Note: the PDK is modified. The flow below ran on IHP SG13G2 with a modified .lib file, in which the cells' delays, pin capacitances and power were randomly rescaled. The results are therefore not those of the original IHP SG13G2. The other PDK files (.lef, .gds, wire RC) are unchanged.

--- src/rtl/inst_load_sequencer.sv ---
// Loads the instruction memory from a valid/ready stream, then optionally starts the core and tracks it until it finishes.
// Optional feature: define INST_LOAD_CHECKSUM_EN to add chksum_o, the XOR of the words accepted in the current load.
module inst_load_sequencer #(
   parameter int unsigned  RegAddrWidth     = 32,
   parameter int unsigned  InstMemDepth     = 128,
   localparam int unsigned InstMemAddrWidth = $clog2(InstMemDepth)
) (
   input  logic                        clk_i,
   input  logic                        rst_ni,
   input  logic                        clr_i,
   input  logic                        load_req_i,
   input  logic [InstMemAddrWidth-1:0] cfg_start_addr_i,
   input  logic [InstMemAddrWidth:0]   cfg_num_inst_i,
   input  logic                        cfg_autostart_i,
   input  logic [RegAddrWidth-1:0]     inst_data_i,
   input  logic                        inst_valid_i,
   output logic                        inst_ready_o,
   output logic                        inst_wr_mode_o,
   output logic [InstMemAddrWidth-1:0] inst_wr_addr_o,
   output logic                        inst_wr_addr_en_o,
   output logic [RegAddrWidth-1:0]     inst_wr_data_o,
   output logic                        inst_wr_data_en_o,
   output logic                        inst_pc_reset_o,
   output logic                        core_start_o,
   input  logic                        core_enable_i,
`ifdef INST_LOAD_CHECKSUM_EN
   output logic [RegAddrWidth-1:0]     chksum_o,
`endif
   output logic                        busy_o,
   output logic                        done_o,
   output logic                        err_o
);

   localparam logic [InstMemAddrWidth:0] DepthW = (InstMemAddrWidth+1)'(InstMemDepth);

   typedef enum logic [2:0] {
      StIdle,
      StAddr,
      StLoad,
      StFinish,
      StStart,
      StWaitEn,
      StRun
   } state_e;

   state_e                      state_q, state_d;
   logic [InstMemAddrWidth-1:0] cnt_q, cnt_d;
   logic [InstMemAddrWidth-1:0] start_q, start_d;
   logic [InstMemAddrWidth:0]   num_q, num_d;
   logic                        auto_q, auto_d;
   logic                        done_q, done_d;
   logic                        err_q, err_d;
   logic [InstMemAddrWidth:0]   range_end;
   logic                        reject;
   logic                        handshake;
   logic                        last_word;
`ifdef INST_LOAD_CHECKSUM_EN
   logic [RegAddrWidth-1:0]     chk_q, chk_d;
`endif

   // Range is checked at IMAW+1 bits so start+num == depth is still representable.
   assign range_end = {1'b0, cfg_start_addr_i} + cfg_num_inst_i;
   assign reject    = (cfg_num_inst_i == '0) || (range_end > DepthW);
   assign handshake = inst_valid_i && (state_q == StLoad);
   assign last_word = ({1'b0, cnt_q} == (num_q - 1'b1));

   // NOTE: every signal written here gets a default first, so no path can infer a latch.
   always_comb begin
      state_d = state_q;
      cnt_d   = cnt_q;
      start_d = start_q;
      num_d   = num_q;
      auto_d  = auto_q;
      done_d  = 1'b0;
      err_d   = 1'b0;
`ifdef INST_LOAD_CHECKSUM_EN
      chk_d   = chk_q;
`endif

      unique case (state_q)
         StIdle: begin
            if (load_req_i) begin
               if (reject) begin
                  err_d = 1'b1;
               end else begin
                  start_d = cfg_start_addr_i;
                  num_d   = cfg_num_inst_i;
                  auto_d  = cfg_autostart_i;
                  cnt_d   = '0;
                  state_d = StAddr;
`ifdef INST_LOAD_CHECKSUM_EN
                  chk_d   = '0;
`endif
               end
            end
         end
         StAddr:   state_d = StLoad;
         StLoad: begin
            if (handshake) begin
`ifdef INST_LOAD_CHECKSUM_EN
               chk_d = chk_q ^ inst_data_i;
`endif
               if (last_word) begin
                  cnt_d   = '0;
                  state_d = StFinish;
               end else begin
                  cnt_d = cnt_q + 1'b1;
               end
            end
         end
         StFinish: begin
            if (auto_q) begin
               state_d = StStart;
            end else begin
               done_d  = 1'b1;
               state_d = StIdle;
            end
         end
         StStart:  state_d = StWaitEn;
         StWaitEn: if (core_enable_i) state_d = StRun;
         StRun: begin
            if (!core_enable_i) begin
               done_d  = 1'b1;
               state_d = StIdle;
            end
         end
         default:  state_d = StIdle;
      endcase

      // Synchronous clear abandons any load in flight without signalling completion.
      if (clr_i) begin
         state_d = StIdle;
         cnt_d   = '0;
         done_d  = 1'b0;
         err_d   = 1'b0;
`ifdef INST_LOAD_CHECKSUM_EN
         chk_d   = '0;
`endif
      end
   end

   always_comb begin
      inst_ready_o      = 1'b0;
      inst_wr_mode_o    = 1'b0;
      inst_wr_addr_o    = '0;
      inst_wr_addr_en_o = 1'b0;
      inst_pc_reset_o   = 1'b0;
      core_start_o      = 1'b0;
      busy_o            = (state_q != StIdle);
      done_o            = done_q;
      err_o             = err_q;
      unique case (state_q)
         StAddr: begin
            inst_wr_mode_o    = 1'b1;
            inst_wr_addr_en_o = 1'b1;
            inst_wr_addr_o    = start_q;
         end
         StLoad: begin
            inst_wr_mode_o = 1'b1;
            inst_ready_o   = 1'b1;
         end
         StFinish: inst_pc_reset_o = 1'b1;
         StStart:  core_start_o    = 1'b1;
         default: ;
      endcase
   end

   assign inst_wr_data_o    = inst_data_i;
   assign inst_wr_data_en_o = handshake;
`ifdef INST_LOAD_CHECKSUM_EN
   assign chksum_o          = chk_q;
`endif

   // NOTE: sequential state uses non-blocking assignments so all flops update together at the edge.
   always_ff @(posedge clk_i or negedge rst_ni) begin
      if (!rst_ni) begin
         state_q <= StIdle;
         cnt_q   <= '0;
         start_q <= '0;
         num_q   <= '0;
         auto_q  <= 1'b0;
         done_q  <= 1'b0;
         err_q   <= 1'b0;
`ifdef INST_LOAD_CHECKSUM_EN
         chk_q   <= '0;
`endif
      end else begin
         state_q <= state_d;
         cnt_q   <= cnt_d;
         start_q <= start_d;
         num_q   <= num_d;
         auto_q  <= auto_d;
         done_q  <= done_d;
         err_q   <= err_d;
`ifdef INST_LOAD_CHECKSUM_EN
         chk_q   <= chk_d;
`endif
      end
   end

endmodule
--- config.mk ---
export PLATFORM = ihp-sg13g2
export DESIGN_NAME = inst_load_sequencer
export DESIGN_NICKNAME = d
export VERILOG_FILES = /design/src/rtl/inst_load_sequencer.sv
export SDC_FILE = /design/constraint.sdc
export NUM_CORES = 1
export LEC_CHECK = 0
export ABC_AREA = 0
export BUFFER_PORTS_ARGS = -buffer_cell sg13g2_buf_2
export CORE_MARGIN = 20
export CORE_UTILIZATION = 53
export CTS_BUF_LIST = sg13g2_buf_8
export CTS_CLUSTER_DIAMETER = 100
export DETAILED_ROUTE_END_ITERATION = 10
export GPL_TIMING_DRIVEN = 0
export LIB_FILES = /design/modified/sg13g2_stdcell_typ_1p20V_25C.lib
export PLACE_DENSITY = 0.87
export RECOVER_POWER = 25
export SKIP_LAST_GASP = 1
export SYNTH_ARGS = -nofsm -noshare
export SYNTH_HDL_FRONTEND = slang
export SYNTH_SLANG_ARGS = --single-unit
--- constraint.sdc ---
create_clock -name clk_i -period 4.26 [get_ports clk_i]
set_input_delay 0.426 -clock clk_i [delete_from_list [all_inputs] [get_ports clk_i]]
set_output_delay 0.426 -clock clk_i [all_outputs]
set_load 0.05 [all_outputs]
--- ihp-sg13g2_excerpts/config.mk ---
# Excerpt of ihp-sg13g2/config.mk
# A value set with ?= is a default, which the design's own settings replace.
export DONT_USE_CELLS += \
sg13g2_lgcp_1 \
sg13g2_sighold \
sg13g2_slgcp_1 \
sg13g2_dfrbp_2
export MIN_ROUTING_LAYER    ?= Metal2
export MAX_ROUTING_LAYER    ?= Metal5
--- ihp-sg13g2_excerpts/tech.lef ---
# Excerpt of ihp-sg13g2/lef/sg13g2_tech.lef
LAYER Metal1
  TYPE ROUTING ;
  DIRECTION HORIZONTAL ;
  PITCH 0.42 ;
  WIDTH 0.16 ;
END Metal1
LAYER Metal2
  TYPE ROUTING ;
  DIRECTION VERTICAL ;
  PITCH 0.48 ;
  WIDTH 0.20 ;
END Metal2
LAYER Metal3
  TYPE ROUTING ;
  DIRECTION HORIZONTAL ;
  PITCH 0.42 ;
  WIDTH 0.20 ;
END Metal3
LAYER Metal4
  TYPE ROUTING ;
  DIRECTION VERTICAL ;
  PITCH 0.48 ;
  WIDTH 0.20 ;
END Metal4
LAYER Metal5
  TYPE ROUTING ;
  DIRECTION HORIZONTAL ;
  PITCH 0.42 ;
  WIDTH 0.20 ;
END Metal5
# Excerpt of ihp-sg13g2/lef/sg13g2_stdcell.lef
SITE CoreSite
  CLASS CORE ;
  SIZE 0.48 BY 3.78 ;
END CoreSite
--- ihp-sg13g2_excerpts/setRC.tcl ---
# Excerpt of ihp-sg13g2/setRC.tcl
# kohm/um and pF/um, for estimates until the routed wires are extracted.
set_layer_rc -layer Metal2 -resistance 2.53519E-03 -capacitance 1.69121E-04
set_layer_rc -layer Metal3 -resistance 1.54329E-03 -capacitance 1.82832E-04
set_layer_rc -layer Metal4 -resistance 6.31424E-04 -capacitance 1.66454E-04
set_layer_rc -layer Metal5 -resistance 6.84051E-04 -capacitance 8.57431E-05
set_wire_rc -signal -resistance 2.07259E-03 -capacitance 1.73072E-04
set_wire_rc -clock -resistance 2.48603E-03 -capacitance 1.44812E-04
--- ihp-sg13g2_excerpts/modified/cells.lib ---
/* Modified .lib (not the original IHP SG13G2 values) */
/* Excerpt of the modified library that the flow read. It holds, for a selection of cell families,
   the type with the most total area after synthesis of the first run. It also covers part of the
   worst setup path after synthesis of the first run. Delay tables are given for some arcs of that
   path, cut to the rows and columns near its slews and loads. The other tables are samples, cut to
   their first index points. Everything else is left out. */
/* /design/modified/sg13g2_stdcell_typ_1p20V_25C.lib (modified) */
library (sg13g2_stdcell_typ_1p20V_25C) {
  delay_model : table_lookup;
  capacitive_load_unit (1,pf);
  leakage_power_unit : "1pW";
  time_unit : "1ns";
  voltage_unit : "1V";
  nom_voltage : 1.2;
  power_lut_template (POWER_7x7ds1) {
    variable_1 : input_transition_time;
    variable_2 : total_output_net_capacitance;
  }
  lu_table_template (TIMING_DELAY_7x7ds1) {
    variable_1 : input_net_transition;
    variable_2 : total_output_net_capacitance;
  }
  power_lut_template (passive_POWER_7x1ds1) {
    variable_1 : input_transition_time;
  }
  cell (sg13g2_a21oi_1) {
    area : 9.072;
    cell_leakage_power : 196.9;
    pin (Y) {
      direction : "output";
      function : "!((A1*A2)+B1)";
      timing () {
        related_pin : "A1";
        timing_sense : negative_unate;
        timing_type : combinational;
        cell_rise (TIMING_DELAY_7x7ds1) {
          index_1 ("0.0186, 0.0966, 0.174");
          index_2 ("0.001, 0.0234");
          values ( \
            "0.0572304, 0.218018", \
            "0.0886303, 0.257618", \
            "0.105819, 0.290911" \
          );
        }
      }
    }
    pin (A1) {
      direction : "input";
      capacitance : 0.00367698;
    }
    pin (A2) {
      direction : "input";
      capacitance : 0.00372038;
    }
    pin (B1) {
      direction : "input";
      capacitance : 0.00351151;
    }
  }
  cell (sg13g2_and2_1) {
    area : 9.072;
    cell_leakage_power : 213.296;
    pin (X) {
      direction : "output";
      function : "(A*B)";
      timing () {
        related_pin : "A";
        timing_sense : positive_unate;
        timing_type : combinational;
        cell_rise (TIMING_DELAY_7x7ds1) {
          index_1 ("0.0186, 0.0966, 0.174");
          index_2 ("0.001, 0.0234");
          values ( \
            "0.0550269, 0.112118", \
            "0.0817444, 0.139643", \
            "0.0992771, 0.157862" \
          );
        }
      }
    }
    pin (A) {
      direction : "input";
      capacitance : 0.00241543;
    }
    pin (B) {
      direction : "input";
      capacitance : 0.00240931;
    }
  }
  cell (sg13g2_buf_1) {
    area : 7.2576;
    cell_leakage_power : 146.722;
    pin (X) {
      direction : "output";
      function : "A";
      timing () {
        related_pin : "A";
        timing_sense : positive_unate;
        timing_type : combinational;
        cell_rise (TIMING_DELAY_7x7ds1) {
          index_1 ("0.0186, 0.0966, 0.174");
          index_2 ("0.001, 0.0234");
          values ( \
            "0.0347906, 0.0807205", \
            "0.058082, 0.10446", \
            "0.0726516, 0.119545" \
          );
        }
      }
      internal_power () {
        related_pin : "A";
        rise_power (POWER_7x7ds1) {
          index_1 ("0.0186, 0.0966, 0.174");
          index_2 ("0.001, 0.0234, 0.039");
          values ( \
            "0.00925736, 0.00992156, 0.0099045", \
            "0.00881774, 0.00936216, 0.00948657", \
            "0.00887928, 0.00927866, 0.00929263" \
          );
        }
      }
    }
    pin (A) {
      direction : "input";
      capacitance : 0.00296504;
    }
  }
  cell (sg13g2_dfrbpq_1) {
    area : 48.9888;
    cell_leakage_power : 714.722;
    pin (Q) {
      direction : "output";
      function : "IQ";
      timing () {
        related_pin : "CLK";
        timing_sense : non_unate;
        timing_type : rising_edge;
        cell_rise (TIMING_DELAY_7x7ds1) {
          index_1 ("0.0186, 0.0966, 0.174");
          index_2 ("0.001, 0.0234");
          values ( \
            "0.134428, 0.190538", \
            "0.166739, 0.223344", \
            "0.188815, 0.245315" \
          );
        }
      }
    }
    pin (CLK) {
      direction : "input";
      capacitance : 0.00365598;
      internal_power () {
        rise_power (passive_POWER_7x1ds1) {
          index_1 ("0.0186, 0.0966");
          values ( \
            "0.0106049, 0.0102341" \
          );
        }
      }
    }
    pin (D) {
      direction : "input";
      capacitance : 0.0018739;
    }
    pin (RESET_B) {
      direction : "input";
      capacitance : 0.00671439;
    }
    ff (IQ,IQN) {
      clear : "RESET_B'";
      clocked_on : "CLK";
      next_state : "D";
    }
  }
  cell (sg13g2_inv_1) {
    area : 5.4432;
    cell_leakage_power : 184.599;
    pin (Y) {
      direction : "output";
      function : "!(A)";
      timing () {
        related_pin : "A";
        timing_sense : negative_unate;
        timing_type : combinational;
        cell_fall (TIMING_DELAY_7x7ds1) {
          index_1 ("0.0186, 0.0966");
          index_2 ("0.001, 0.0234");
          values ( \
            "0.0262466, 0.0952356", \
            "0.0523831, 0.155562" \
          );
        }
      }
    }
    pin (A) {
      direction : "input";
      capacitance : 0.00355564;
    }
  }
  cell (sg13g2_mux2_1) {
    area : 18.144;
    cell_leakage_power : 541.946;
    pin (X) {
      direction : "output";
      function : "(!S*A0)+(S*A1)";
      timing () {
        related_pin : "A0";
        timing_sense : positive_unate;
        timing_type : combinational;
        cell_rise (TIMING_DELAY_7x7ds1) {
          index_1 ("0.0186, 0.0966, 0.174");
          index_2 ("0.001, 0.0234");
          values ( \
            "0.0637652, 0.120764", \
            "0.0924288, 0.149696", \
            "0.111934, 0.169922" \
          );
        }
      }
      internal_power () {
        related_pin : "S";
        rise_power (POWER_7x7ds1) {
          index_1 ("0.0186, 0.0966");
          index_2 ("0.001, 0.0234, 0.039");
          values ( \
            "0.0087137, 0.00907908, 0.00910548", \
            "0.00862601, 0.00897286, 0.00902892" \
          );
        }
      }
    }
    pin (A0) {
      direction : "input";
      capacitance : 0.00336447;
    }
    pin (A1) {
      direction : "input";
      capacitance : 0.00349038;
    }
    pin (S) {
      direction : "input";
      capacitance : 0.00611088;
    }
  }
  cell (sg13g2_nand2_1) {
    area : 7.2576;
    cell_leakage_power : 108.869;
    pin (Y) {
      direction : "output";
      function : "!(A*B)";
      timing () {
        related_pin : "A";
        timing_sense : negative_unate;
        timing_type : combinational;
        cell_rise (TIMING_DELAY_7x7ds1) {
          index_1 ("0.0186, 0.0966, 0.174");
          index_2 ("0.001, 0.0234, 0.039");
          values ( \
            "0.0188559, 0.072094, 0.10798", \
            "0.0362756, 0.107496, 0.144662", \
            "0.0449688, 0.135546, 0.17715" \
          );
        }
      }
    }
    pin (A) {
      direction : "input";
      capacitance : 0.00363627;
    }
    pin (B) {
      direction : "input";
      capacitance : 0.00375243;
    }
  }
  cell (sg13g2_nor2_1) {
    area : 7.2576;
    cell_leakage_power : 155.067;
    pin (Y) {
      direction : "output";
      function : "!(A+B)";
    }
    pin (A) {
      direction : "input";
      capacitance : 0.00297987;
    }
    pin (B) {
      direction : "input";
      capacitance : 0.00286068;
    }
  }
  cell (sg13g2_nor2b_1) {
    area : 9.072;
    pin (Y) {
      direction : "output";
      function : "!(A+!B_N)";
      timing () {
        related_pin : "B_N";
        timing_sense : positive_unate;
        timing_type : combinational;
        cell_rise (TIMING_DELAY_7x7ds1) {
          index_1 ("0.0186, 0.0966, 0.174");
          index_2 ("0.0648, 0.108");
          values ( \
            "0.503153, 0.786526", \
            "0.542154, 0.825496", \
            "0.567025, 0.850545" \
          );
        }
      }
    }
    pin (A) {
      direction : "input";
      capacitance : 0.00286501;
    }
    pin (B_N) {
      direction : "input";
      capacitance : 0.00222061;
    }
  }
  cell (sg13g2_o21ai_1) {
    area : 9.072;
    cell_leakage_power : 197.558;
    pin (Y) {
      direction : "output";
      function : "!((A1+A2)*B1)";
      timing () {
        related_pin : "A1";
        timing_sense : negative_unate;
        timing_type : combinational;
        cell_rise (TIMING_DELAY_7x7ds1) {
          index_1 ("0.0186, 0.0966");
          index_2 ("0.001, 0.0234, 0.039");
          values ( \
            "0.0568153, 0.190083, 0.281336", \
            "0.0810461, 0.217627, 0.309121" \
          );
        }
      }
    }
    pin (A1) {
      direction : "input";
      capacitance : 0.00350641;
    }
    pin (A2) {
      direction : "input";
      capacitance : 0.00347422;
    }
    pin (B1) {
      direction : "input";
      capacitance : 0.00333802;
    }
  }
  cell (sg13g2_or2_1) {
    area : 9.072;
    cell_leakage_power : 336.642;
    pin (X) {
      direction : "output";
      function : "(A+B)";
      timing () {
        related_pin : "A";
        timing_sense : positive_unate;
        timing_type : combinational;
        cell_rise (TIMING_DELAY_7x7ds1) {
          index_1 ("0.3294, 0.6408, 1.263");
          index_2 ("0.039, 0.0648");
          values ( \
            "0.283329, 0.36018", \
            "0.3407, 0.416565", \
            "0.421213, 0.496989" \
          );
        }
      }
    }
    pin (A) {
      direction : "input";
      capacitance : 0.00348094;
    }
    pin (B) {
      direction : "input";
      capacitance : 0.00323894;
    }
  }
  cell (sg13g2_xnor2_1) {
    area : 14.5152;
    cell_leakage_power : 407.063;
    pin (Y) {
      direction : "output";
      function : "!(A^B)";
      timing () {
        related_pin : "A";
        timing_sense : non_unate;
        timing_type : combinational;
        cell_rise (TIMING_DELAY_7x7ds1) {
          index_1 ("0.0186, 0.0966");
          index_2 ("0.001, 0.0234");
          values ( \
            "0.0397092, 0.136083", \
            "0.0598146, 0.159566" \
          );
        }
      }
    }
    pin (A) {
      direction : "input";
      capacitance : 0.00736454;
    }
    pin (B) {
      direction : "input";
      capacitance : 0.00666569;
    }
  }
}
The following results are with the modified .lib, not the original.
---- Word-level counts from Yosys, hierarchy flattened ----
Cells that the tools add are included.
storage, ports and cells
  register bits ........................... 28
  bits of input ports ..................... 54
  output and inout bits ................... 48
  word-level logic and storage cells ...... 64
cells by class
  $add $sub $neg .......................... 3
  magnitude comparators ................... 1
  equal/unequal tests ..................... 13
  multiplexer cells ....................... 29
  bitwise gates (word level) .............. 1
  reduce and logical (&&, ||, !) cells .... 10
operator list
  operator             count
  $mux 7               6
  $mux 3               8
  $pmux 3 s7           1
  $ne 3x3->1 const B   6
  $pmux 7 s2           1
  $mux 1               12
  $eq 3x3->1 const B   3
  $add 7x8->8          1
  $eq 7x8->1           1
  $gt 8x8->1 const B   1
  $logic_not 8->1      1
  $sub 8x1->8 const B  1
  $add 7x1->7 const B  1
  $eq 3x2->1 const B   2
  $reduce_and 6->1     1
  $reduce_bool 3->1    2
  $reduce_and 4->1     1
  $eq 3x1->1 const B   1
  $logic_not 3->1      1
  $reduce_and 3->1     1
  $pmux 1 s2           1
  $reduce_or 2->1      1
  $logic_and 1x1->1    1
  $logic_or 1x1->1     1
  $not 1->1            1

---- Longest topological paths before layout ----
Gate-level depths: netlist of the first run.
  depth in word-level cells ............... 7
  mapped depth ............................ 9

---- Worst setup path before layout of the first run ----
Ideal clock, no wire load.
  path type ............................... flip-flop to output port
  from .................................... register state_q[0]
  to ...................................... output inst_wr_mode_o
  arrival time ............................ 1.316 ns
  data required time ...................... 3.834 ns
  path slack .............................. 2.518 ns
  cell stages (with the launch flop) ...... 5
  buffers on the path ..................... 0
  cells stage by stage .................... dfrbpq_1 -> inv_1 -> nor2_1 -> nor2b_1 -> or2_1
on the way
  word-level cells in the longest chain between the ends .. 3
RTL lines
  item                                      line  text
  from (decl)                               46    state_e state_q, state_d;
  from (signal assigned)                    177   state_q <= StIdle;
  from (signal assigned)                    188   state_q <= state_d;
  $eq 3x2->1 or $eq 3x1->1 (tied branches)  152   unique case (state_q)
  $reduce_or 2->1 (no source line) (*)      --
  $mux 1 (*)                                152
  to (decl)                                 18    output logic inst_wr_mode_o,
Every way passes the cells marked *; elsewhere a longest branch is shown, timed or not.

---- Worst setup path in the final report of the first run ----
  from .................................... input cfg_num_inst_i[1]
  to ...................................... register start_q[4]
on the way
  word-level cells in the longest chain between the ends .. 5
RTL lines
  item                                   line  text
  from (decl)                            13    input logic [InstMemAddrWidth:0] cfg_num_inst_i,
  $add 7x8->8                            62    assign range_end = {1'b0, cfg_start_addr_i} + cfg_num_inst_i;
  $gt 8x8->1                             63    assign reject = (cfg_num_inst_i == '0) || (range_end > DepthW);
  $logic_or 1x1->1 (*)                   63
  $not 1->1 (no source line) (*)         --
  $reduce_and 3->1 (no source line) (*)  --
  to (signal assigned)                   190   start_q <= start_d;
  to (decl)                              48    logic [InstMemAddrWidth-1:0] start_q, start_d;
Marks and branches as above.
A chain may end at the register's enable or synchronous reset.

---- The excerpt's cells in the synthesized netlist of the first run ----
cells by type
  cell                           count  total area (sq um)
  dfrbpq_1                       28     1371.7
  mux2_1                         16     290.3
  buf_1                          32     232.2
  o21ai_1                        17     154.2
  and2_1                         16     145.2
  nand2_1                        18     130.6
  a21oi_1                        13     117.9
  nor2_1                         16     116.1
  xnor2_1                        8      116.1
  nor2b_1                        10     90.7
  or2_1                          7      63.5
  inv_1                          9      49.0
  types not in the excerpt (20)  70     874.2
  total                          260    3751.8

---- Slew, load and delay along the worst setup path after synthesis of the first run ----
Ideal clock, no wire load.
start of the path
  path type ............................... flip-flop to output port
  launch clock arrival .................... 0.0000 ns
arc by arc
  cell      pins    edge in and out  input transition (ns)  fanout  load (pF)  cell delay (ns)
  dfrbpq_1  CLK->Q  rise->rise       0.0000                 5       0.0205     0.1756
  inv_1     A->Y    rise->fall       0.0792                 3       0.0093     0.0821
  nor2_1    A->Y    fall->rise       0.0602                 3       0.0070     0.1031
  nor2b_1   B_N->Y  rise->rise       0.0921                 9       0.0707     0.5785
  or2_1     A->X    rise->rise       0.6701                 1       0.0500     0.3768
at the end point
  arrival time ............................ 1.3161 ns
  data required time ...................... 3.8340 ns
  path slack .............................. 2.5179 ns

The following results are with the modified .lib, not the original.
==> results of run 1 <==
==> stage by stage <==
| stage | utilization | setup WS, ps |
|---|---|---|
| global route | 0.687 | 2080 |
| detailed placement | 0.670 | 2070 |
| CTS | 0.688 | 2170 |
| global placement | 0.660 | 2300 |
| floorplan | - | 2520 |
| finish | 0.687 | 2180 |
==> per-layer routing <==
layer | GRT usage | part of all wire
Metal2 | 0.197 | 0.55
Metal3 | 0.116 | 0.43
Metal4 | 0.00121 | 0.024
Metal5 | 0 | 0
==> worst reg2reg max path: cells and delay by family, from the launching register on <==
family / cells / stage delay, ps
DFF: 1 / 200
AOI/OAI and AO/OA: 4 / 780
and+or+nand+nor: 3 / 600
==> cell usage in the layout, fill, tap and decap left out, types with 8 or more instances in the layout <==
cell,instances
nor2_1,16
buf_2,65
o21ai_1,17
buf_1,45
nand2_1,18
a22oi_1,10
nor3_1,9
xnor2_1,8
a21oi_1,13
nor2b_1,10
inv_1,9
mux2_1,16
dfrbpq_1,28
and2_1,16
nand2b_1,8
==> logic make-up after synthesis <==
logic type	Yosys count	synth area share
AO/OA/AOI/OAI	50	0.137
XOR/XNOR	12	0.0464
buffers and inverters	44	0.0972
flip-flops	28	0.366
multiplexers	19	0.0933
AND/OR/NAND/NOR	107	0.260
==> worst max-delay path by stage <==
stage                                 startpoint                endpoint
after detailed placement       cfg_num_inst_i[1]  start_q[4]$_DFFE_PN0P_
after CTS                      cfg_num_inst_i[1]  start_q[4]$_DFFE_PN0P_
final                          cfg_num_inst_i[1]  start_q[4]$_DFFE_PN0P_
after global placement         cfg_num_inst_i[1]  start_q[6]$_DFFE_PN0P_
after floorplan           state_q[0]$_DFFE_PN0P_          inst_wr_mode_o
after global routing           cfg_num_inst_i[1]  start_q[4]$_DFFE_PN0P_
==> final cells by class <==
type / count / area, µm² / area share
Multi-Input combinational cell: 188 / 2020 / 0.443
Sequential cell: 28 / 1370 / 0.301
Timing Repair Buffer: 78 / 684 / 0.150
Buffer: 35 / 316 / 0.0693
Clock buffer: 5 / 118 / 0.0259
Inverter: 9 / 49.0 / 0.0108
==> power breakdown <==
part | switching [mW] | internal [mW]
logic | 0.135 | 0.138
registers | 0.0382 | 0.420
clock network | 0.0750 | 0.141
total | 0.248 | 0.699
==> synth_stat cells, types with 2 or more instances <==
| cell | count |
|---|---|
| or4_1 | 2 |
| nand2b_1 | 8 |
| o21ai_1 | 17 |
| xnor2_1 | 8 |
| nor2b_1 | 10 |
| nand3_1 | 6 |
| and2_1 | 16 |
| a21oi_1 | 13 |
| nor2_1 | 16 |
| xor2_1 | 4 |
| dfrbpq_1 | 28 |
| mux2_1 | 16 |
| nor3_1 | 9 |
| a21o_1 | 6 |
| a22oi_1 | 10 |
| nand4_1 | 2 |
| nor4_1 | 4 |
| inv_1 | 9 |
| nand3b_1 | 4 |
| nand2_1 | 18 |
| a221oi_1 | 3 |
| and4_1 | 2 |
| buf_1 | 32 |
| mux2_2 | 3 |
| or2_1 | 7 |
==> flip-flops by register name (all words and copies together), names as in the netlist <==
name	flops
start_q	7
cnt_q	7
done_o	1
num_q	8
state_q	3
err_o	1
auto_q	1
==> qor.csv, run 1 <==
stage;metric;value;unit
run_status;outcome;complete, no violations;
placement;routability cong.;0.632;
placement;placed cells;338;
timing;post-route setup TNS;0;ps
setup_path;CP endpoint kind;register;
power_and_ir_drop;pwr dens;208;mW/mm²
floorplan;DIE AREA;0.0154;mm²
synth;ranking of synthesized cells by area;dfrbpq_1 37%, mux2_1 7.7%, buf_1 6.2%, o21ai_1 4.1%, and2_1 3.9%;
setup_path;CP Depth;11;
final_layout;final cell count without fillers;343;
setup_path;CP Cell Sequence;buf_2 -> a22oi_1 -> nor3_2 -> a21o_2 -> a22oi_1 -> or4_1 -> a221oi_1 -> buf_4 -> buf_16 -> buf_1 -> mux2_1;
timing;RSZ-0062 raised after global routing;false;
setup_path;CP peak stage delay;240;ps
grt;antenna violations before repair;0;
clock_tree;hold_buf cts;0;
timing;Final Hold Violating Endpoints;0;
power_and_ir_drop;Leak;262;nW
timing;final setup fails;0;
synth;register area share after synthesis;0.366;
clock_tree;CTS H-tree lvls;2;
synth;Yosys cell types;32;
grt;first-pass GRT wire length;13300;µm
detailed_routing;Metal4 WL post-DR;205;µm
detailed_routing;wire per inst;25.4;µm
setup_path;worst-path fanout max;8;
grt;largest net degree at the start of global routing;9;
setup_path;register-to-register setup slack;2580;ps
timing;Final Max Slew Viols;0;
final_layout;ANT cells;0;
run;max_cap viols;0;
setup_path;R2R Path End;cnt_q[0]$_DFFE_PN0P_;
clock_tree;clock latency on the worst-skew pair;100;ps
clock_tree;clock-pin slew on the worst setup and hold paths;20;ps
setup_path;Crit path max-delay family;compound AO/OA/AOI/OAI gates;
grt;vias in the first global route;1982;
timing;Tmin final;2080;ps
clock_tree;Root Driver;buf_8;
final_layout;# fillers;330;
clock_tree;post_cts resized;0;
detailed_routing;vias post-DR;1987;
clock_tree;Setup Buffers After CTS;0;
hold_path;Hold Startpoint;start_q[6]$_DFFE_PN0P_;
setup_path;crit-path most repeated cell;a22oi_1;
synth;Netlist Area Pre-Place;0.00375;mm²
clock_tree;TritonCTS Sinks;28;
synth;post-synthesis cell count;260;
timing;Setup Skew;2.40;ps
clock_tree;CTS tree;done;
floorplan;effective utilization at floorplan;0.566;
power_and_ir_drop;Max VDD drop;2890;µV
placement;Area after DPL;0.00444;mm²
placement;port bufs;69;
detailed_routing;Pre-antenna DRT Iters;4;
final_layout;share of cells above drive strength 1;0.233;
floorplan;Core Area;0.00663;mm²
floorplan;Die Y;124;µm
setup_path;CP Class;in -> reg;
final_layout;Final Instance Area;0.00455;mm²
synth;leading area contributor after synthesis;dfrbpq_1;
hold_path;worst hold-check path type;reg -> reg;
timing;Max Fclk;481;MHz
grt;GR Util All Layers;0.0759;
floorplan;num rows;21;
final_layout;nets;399;
power_and_ir_drop;overall power;948;µW
timing;Worst Hold Slack;269;ps
setup_path;WP data arrival;2080;ps
hold_path;hold path depth;1;
detailed_routing;wire length on Metal2;4780;µm
setup_path;required time worst endpoint;4260;ps
setup_path;Worst R2R Start;num_q[1]$_DFFE_PN0P_;
synth;Yosys reg bits;28;
clock_tree;CTS Buf Count;5;
setup_path;CP Launch Type;input pin;
clock_tree;Clock Path Buffers;2;
timing;fin crit share;0.488;
floorplan;Die Wd;124;µm
placement;Post-DP HPWL;7140;µm
synth;main flop type after synthesis;dfrbpq_1;
detailed_routing;drt total wl;8720;µm
final_layout;area delta synth->final;21.4;%
detailed_routing;Starting DRT DRC Count;98;
setup_path;R2R cell count;7;
setup_path;Slowest cell on crit path;or4_1;
detailed_routing;vias per inst;5.79;
timing;Slew HR;0.823;
timing;max-fanout violation count;0;
grt;Congestion Overflow GR;0;
synth;Synthesized Nets;314;
synth;Synth top area share;0.366;
timing;Worst-Margin Slew;444;ps
detailed_routing;Final ANT Viol Nets;0;
hold_path;WHS Endpoint;start_q[6]$_DFFE_PN0P_;
setup_path;CP bufs+invs;4;
detailed_routing;Residual DRC;0;
floorplan;Top Ports;102;
floorplan;n_taps;0;
synth;Syn Area/Cell;14.4;µm²
detailed_routing;WL Metal3;3730;µm
synth;Syn. warnings;1;
(Power assumes the default switching activity.)
==> run 2, diff against run 1 <==
--- a/config.mk
+++ b/config.mk
@@ -8,13 +8,13 @@
 export ABC_AREA = 0
 export BUFFER_PORTS_ARGS = -buffer_cell sg13g2_buf_2
 export CORE_MARGIN = 20
-export CORE_UTILIZATION = 53
+export CORE_UTILIZATION = 51
 export CTS_BUF_LIST = sg13g2_buf_8
 export CTS_CLUSTER_DIAMETER = 100
 export DETAILED_ROUTE_END_ITERATION = 10
 export GPL_TIMING_DRIVEN = 0
 export LIB_FILES = /design/modified/sg13g2_stdcell_typ_1p20V_25C.lib
-export PLACE_DENSITY = 0.87
+export PLACE_DENSITY = 0.84
 export RECOVER_POWER = 25
 export SKIP_LAST_GASP = 1
 export SYNTH_ARGS = -nofsm -noshare
==> constraint.sdc (replaced) <==
create_clock -name clk_i -period 1.95 [get_ports clk_i]
set_input_delay 0.195 -clock clk_i [delete_from_list [all_inputs] [get_ports clk_i]]
set_output_delay 0.195 -clock clk_i [all_outputs]
set_load 0.05 [all_outputs]
The following results are with the modified .lib, not the original.
==> qor.csv, run 2 (same netlist as run 1, synthesis figures left out) <==
stage;metric;value;unit
run_status;outcome;complete, no violations;
detailed_routing;Metal4 WL post-DR;191;µm
power_and_ir_drop;pwr dens;454;mW/mm²
hold_path;worst hold-check path type;in -> reg;
grt;GR Util All Layers;0.0744;
timing;fin crit share;0.951;
clock_tree;CTS H-tree lvls;2;
final_layout;most common cell after layout, fill and taps aside;buf_1;
detailed_routing;drt total wl;8690;µm
grt;largest net degree at the start of global routing;9;
clock_tree;CTS tree;done;
final_layout;biggest regs;num_q: 8 flops, cnt_q: 7 flops, start_q: 7 flops;
grt;vias in the first global route;1977;
detailed_routing;Pre-antenna DRT Iters;4;
timing;Max Fclk;539;MHz
final_layout;Final Instance Area;0.00453;mm²
grt;Congestion Overflow GR;0;
timing;Tmin final;1850;ps
floorplan;Core Area;0.00678;mm²
detailed_routing;Residual DRC;0;
setup_path;required time worst endpoint;1950;ps
clock_tree;Clock Path Buffers;2;
placement;Post-DP HPWL;7260;µm
timing;Worst Hold Slack;240;ps
timing;Final Max Slew Viols;0;
detailed_routing;wire length on Metal2;4660;µm
clock_tree;CTS Buf Count;5;
placement;port bufs;69;
timing;RSZ-0062 raised after global routing;false;
floorplan;Top Ports;102;
setup_path;CP Cell Sequence;buf_2 -> a22oi_1 -> nor3_2 -> a21o_2 -> a22oi_1 -> or4_1 -> a221oi_1 -> buf_4 -> buf_16 -> buf_1 -> mux2_1;
run;max_cap viols;0;
timing;post-route setup TNS;0;ps
floorplan;DIE AREA;0.0158;mm²
timing;Slew HR;0.845;
timing;final setup fails;0;
setup_path;WP data arrival;1860;ps
floorplan;num rows;21;
detailed_routing;wire per inst;25.3;µm
final_layout;max FFs per register;8;
setup_path;worst-path fanout max;8;
detailed_routing;WL Metal3;3840;µm
clock_tree;Setup Buffers After CTS;0;
clock_tree;post_cts resized;0;
floorplan;Die Wd;126;µm
power_and_ir_drop;Leak;278;nW
timing;Worst-Margin Slew;389;ps
final_layout;share of cells above drive strength 1;0.201;
detailed_routing;Starting DRT DRC Count;112;
setup_path;CP Launch Type;input pin;
timing;Setup Skew;1.98;ps
clock_tree;clock-pin slew on the worst setup and hold paths;20;ps
setup_path;CP endpoint kind;register;
placement;routability cong.;0.643;
setup_path;CP peak stage delay;250;ps
setup_path;Crit path max-delay family;compound AO/OA/AOI/OAI gates;
timing;max-fanout violation count;0;
floorplan;n_taps;0;
final_layout;# fillers;346;
grt;first-pass GRT wire length;13100;µm
detailed_routing;Final ANT Viol Nets;0;
setup_path;crit-path most repeated cell;a22oi_1;
placement;Area after DPL;0.00444;mm²
setup_path;CP bufs+invs;4;
grt;antenna violations before repair;0;
clock_tree;clock latency on the worst-skew pair;100;ps
clock_tree;TritonCTS Sinks;28;
detailed_routing;vias post-DR;1957;
final_layout;area delta synth->final;20.8;%
final_layout;register name with the most flops;num_q;
final_layout;most frequent cells in the layout;56 x buf_1, 54 x buf_2, 28 x dfrbpq_1;
timing;Final Hold Violating Endpoints;0;
power_and_ir_drop;Max VDD drop;3990;µV
final_layout;ANT cells;0;
floorplan;Die Y;126;µm
floorplan;effective utilization at floorplan;0.553;
detailed_routing;vias per inst;5.71;
clock_tree;Root Driver;buf_8;
setup_path;Slowest cell on crit path;or4_1;
final_layout;nets;399;
clock_tree;hold_buf cts;0;
setup_path;CP Class;in -> reg;
==> run 2: cell types whose count changed in the layout (fill, tap and decap cells not counted) <==
cell | previous run | this run
buf_1 | 45 | 56
buf_2 | 65 | 54
==> run 2: final cells by class <==
type / count / area [µm²] / area share
Buffer: 35 / 316 / 0.0696
Inverter: 9 / 49.0 / 0.0108
Sequential cell: 28 / 1370 / 0.303
Clock buffer: 5 / 118 / 0.0260
Multi-Input combinational cell: 188 / 2020 / 0.445
Timing Repair Buffer: 78 / 664 / 0.146
==> run 2: path summary, 6_finish.rpt <==
check / cells past startpoint / slack, ps / startpoint / endpoint
max in group asynchronous: 3 / 1280 / rst_ni / auto_q$_DFFE_PN0P_
min in group asynchronous: 2 / 400 / rst_ni / num_q[3]$_DFFE_PN0P_
min: 2 / 240 / clr_i / state_q[1]$_DFFE_PN0P_
max reg2reg: 7 / 350 / num_q[1]$_DFFE_PN0P_ / cnt_q[0]$_DFFE_PN0P_
max: 11 / 100 / cfg_num_inst_i[1] / num_q[1]$_DFFE_PN0P_
min reg2reg: 1 / 270 / start_q[5]$_DFFE_PN0P_ / start_q[5]$_DFFE_PN0P_
==> run 2: report_power, final <==
| part | total (mW) | switching (mW) | internal, mW |
|---|---|---|---|
| Clock | 0.469 | 0.160 | 0.309 |
| Combinational | 0.591 | 0.294 | 0.297 |
| Sequential | 1.00 | 0.0821 | 0.917 |
| Total | 2.06 | 0.536 | 1.52 |
==> run 2: metal layers <==
metal / part of all wire / GRT usage / vias to the layer above
Metal1: - / - / 1065
Metal2: 0.54 / 0.192 / 856
Metal3: 0.44 / 0.114 / 36
Metal4: 0.022 / 0.00119 / 0
Metal5: 0 / 0 / -
==> run 2: stage by stage <==
step           worst slack, ps  power, mW  instances   util
2_1_floorplan              439       1.41        260      -
3_3_place_gp               196       1.57        329  0.646
3_5_place_dp            -0.363       1.60        338  0.655
4_1_cts                    114       2.07        343  0.673
5_1_grt                   19.0       2.14        343  0.669
6_report                  95.4       2.06        343  0.669
==> run 3, diff against run 2 <==
--- a/config.mk
+++ b/config.mk
@@ -16,6 +16,7 @@
 export LIB_FILES = /design/modified/sg13g2_stdcell_typ_1p20V_25C.lib
 export PLACE_DENSITY = 0.84
 export RECOVER_POWER = 25
+export SETUP_SLACK_MARGIN = 0.4
 export SKIP_LAST_GASP = 1
 export SYNTH_ARGS = -nofsm -noshare
 export SYNTH_HDL_FRONTEND = slang
==> constraint.sdc (replaced) <==
create_clock -name clk_i -period 1.76 [get_ports clk_i]
set_input_delay 0.176 -clock clk_i [delete_from_list [all_inputs] [get_ports clk_i]]
set_output_delay 0.176 -clock clk_i [all_outputs]
set_load 0.05 [all_outputs]
The following results are with the modified .lib, not the original.
==> qor.csv, run 3 (same netlist as run 1, synthesis figures left out) <==
stage;metric;value;unit
power_and_ir_drop;Leak;234;nW
grt;largest net degree at the start of global routing;9;
setup_path;required time worst endpoint;1750;ps
timing;Setup Skew;0.949;ps
setup_path;R2R Path End;cnt_q[2]$_DFFE_PN0P_;
grt;Congestion Overflow GR;0;
timing;max-fanout violation count;0;
detailed_routing;drt total wl;10300;µm
floorplan;DIE AREA;0.0158;mm²
power_and_ir_drop;power share of the combinational group;0.342;
floorplan;effective utilization at floorplan;0.553;
final_layout;area delta synth->final;38.2;%
power_and_ir_drop;P_sw;649;µW
grt;first-pass GRT wire length;14400;µm
setup_path;R2R cell count;7;
floorplan;Top Ports;102;
power_and_ir_drop;pwr dens;479;mW/mm²
timing;fin crit share;1.00;
timing;final worst setup slack;-3.26;ps
setup_path;Setup crit end;state_q[0]$_DFFE_PN0P_;
power_and_ir_drop;share of power burned in registers;0.447;
timing;final setup fails;1;
detailed_routing;vias per inst;5.97;
detailed_routing;Residual DRC;0;
setup_path;CP Class;in -> reg;
timing;RSZ-0062 raised after global routing;true;
grt;vias in the first global route;2107;
placement;Post-DP HPWL;7220;µm
final_layout;# fillers;288;
grt;GR Util All Layers;0.0827;
clock_tree;CTS tree;done;
clock_tree;CTS H-tree lvls;2;
final_layout;most common cell after layout, fill and taps aside;buf_1;
final_layout;Final Instance Area;0.00518;mm²
timing;Worst-Margin Slew;368;ps
floorplan;num rows;21;
clock_tree;clock latency on the worst-skew pair;100;ps
clock_tree;Root Driver;buf_8;
detailed_routing;vias post-DR;2258;
detailed_routing;wire per inst;27.3;µm
timing;Final Max Slew Viols;0;
final_layout;most frequent cells in the layout;77 x buf_1, 52 x buf_2, 28 x dfrbpq_1;
timing;Max Fclk;567;MHz
clock_tree;TritonCTS Sinks;28;
final_layout;biggest regs;num_q: 8 flops, cnt_q: 7 flops, start_q: 7 flops;
setup_path;register-to-register setup slack;240;ps
placement;Area after DPL;0.00445;mm²
clock_tree;CTS Buf Count;5;
detailed_routing;Final ANT Viol Nets;0;
floorplan;Core Area;0.00678;mm²
final_layout;register name with the most flops;num_q;
timing;Tmin final;1760;ps
floorplan;Die Wd;126;µm
detailed_routing;Starting DRT DRC Count;140;
setup_path;CP endpoint kind;register;
power_and_ir_drop;P_int;1.84;mW
final_layout;ANT cells;0;
power_and_ir_drop;Sw Share;0.261;
final_layout;max FFs per register;8;
power_and_ir_drop;Max VDD drop;4110;µV
setup_path;worst-path fanout max;4;
final_layout;Multi-input gate area;0.00206;mm²
final_layout;nets;434;
timing;Slew HR;0.853;
floorplan;Die Y;126;µm
setup_path;WP data arrival;1760;ps
run_status;outcome;complete, but fails checks;
setup_path;crit path from;cfg_num_inst_i[1];
placement;routability cong.;0.579;
clock_tree;clock-pin slew on the worst setup and hold paths;20;ps
final_layout;Core Util, Final;0.764;
detailed_routing;Pre-antenna DRT Iters;4;
placement;worst slack, placed;-173;ps
hold_path;worst hold-check path type;in -> reg;
setup_path;Worst R2R Start;num_q[1]$_DFFE_PN0P_;
placement;port bufs;69;
run_status;failing checks;negative setup slack;
setup_path;CP Launch Type;input pin;
power_and_ir_drop;Clock Power Share;0.211;
clock_tree;Clock Path Buffers;2;
final_layout;Reg area;0.00137;mm²
grt;antenna violations before repair;0;
floorplan;n_taps;0;
timing;Final Hold Violating Endpoints;0;
run;max_cap viols;0;
final_layout;share of cells above drive strength 1;0.238;
[run 3: worst min-delay path by stage]
stage	start	end	cells after the start
6_report	clr_i	state_q[2]$_DFFE_PN0P_	2
3_5_place_dp	start_q[0]$_DFFE_PN0P_	start_q[0]$_DFFE_PN0P_	1
2_1_floorplan	clr_i	state_q[2]$_DFFE_PN0P_	1
5_1_grt	clr_i	state_q[2]$_DFFE_PN0P_	2
3_3_place_gp	start_q[0]$_DFFE_PN0P_	start_q[0]$_DFFE_PN0P_	1
4_1_cts	clr_i	state_q[2]$_DFFE_PN0P_	2
[run 3: per-layer routing]
metal,routed length (µm),vias to the layer above,GRT usage,part of all wire
Metal5,38,-,0,0.0037
Metal4,544,6,0.00687,0.053
Metal3,4130,90,0.120,0.40
Metal2,5620,1019,0.217,0.54
Metal1,-,1143,-,-
[run 3: through the flow]
stage	hold slack (ps)	std cells	total power [mW]	setup TNS, ps
global placement	261	329	1.75	0
global route	216	378	2.56	-176
finish	215	378	2.49	-3.26
detailed placement	261	338	1.78	-2160
CTS	212	367	2.41	0
floorplan	232	260	1.57	0
[run 3: repair_timing]
action                     4_1_cts  5_1_grt
hold endpoints to repair         0        0
setup endpoints to repair       24       25
gates cloned                     0        0
pin swaps                       13       11
gates resized for setup         21       20
hold buffers                     0        0
setup buffers                   24       11
[run 3: cell type report]
cell class,instances,share of cell area
repair buffers,113,0.245
plain buffers,35,0.0609
inverters,9,0.00945
flip-flops and latches,28,0.265
clock buffers,5,0.0228
multi-input cells,188,0.397
[run 3: power groups by stage]
stage                     Combinational [mW]  Sequential (mW)  Clock, mW
final                                  0.850             1.11      0.525
after global routing                   0.894             1.12      0.545
after CTS                              0.778             1.11      0.526
after detailed placement               0.663             1.11          0
after global placement                 0.633             1.11          0
after floorplan                        0.474             1.09          0
[run 3: critical path: stages]
cell      delay, ps
buf_16           40
a22oi_1         100
nor3_2          190
a21o_2          170
a22oi_1         110
buf_1            70
buf_1            50
buf_1            40
buf_2            50
buf_1            50
buf_1            50
buf_2            50
buf_1            50
buf_1            50
buf_1            50
buf_1            50
buf_2            50
nor4_2          120
a221oi_1        160
o21ai_1         100
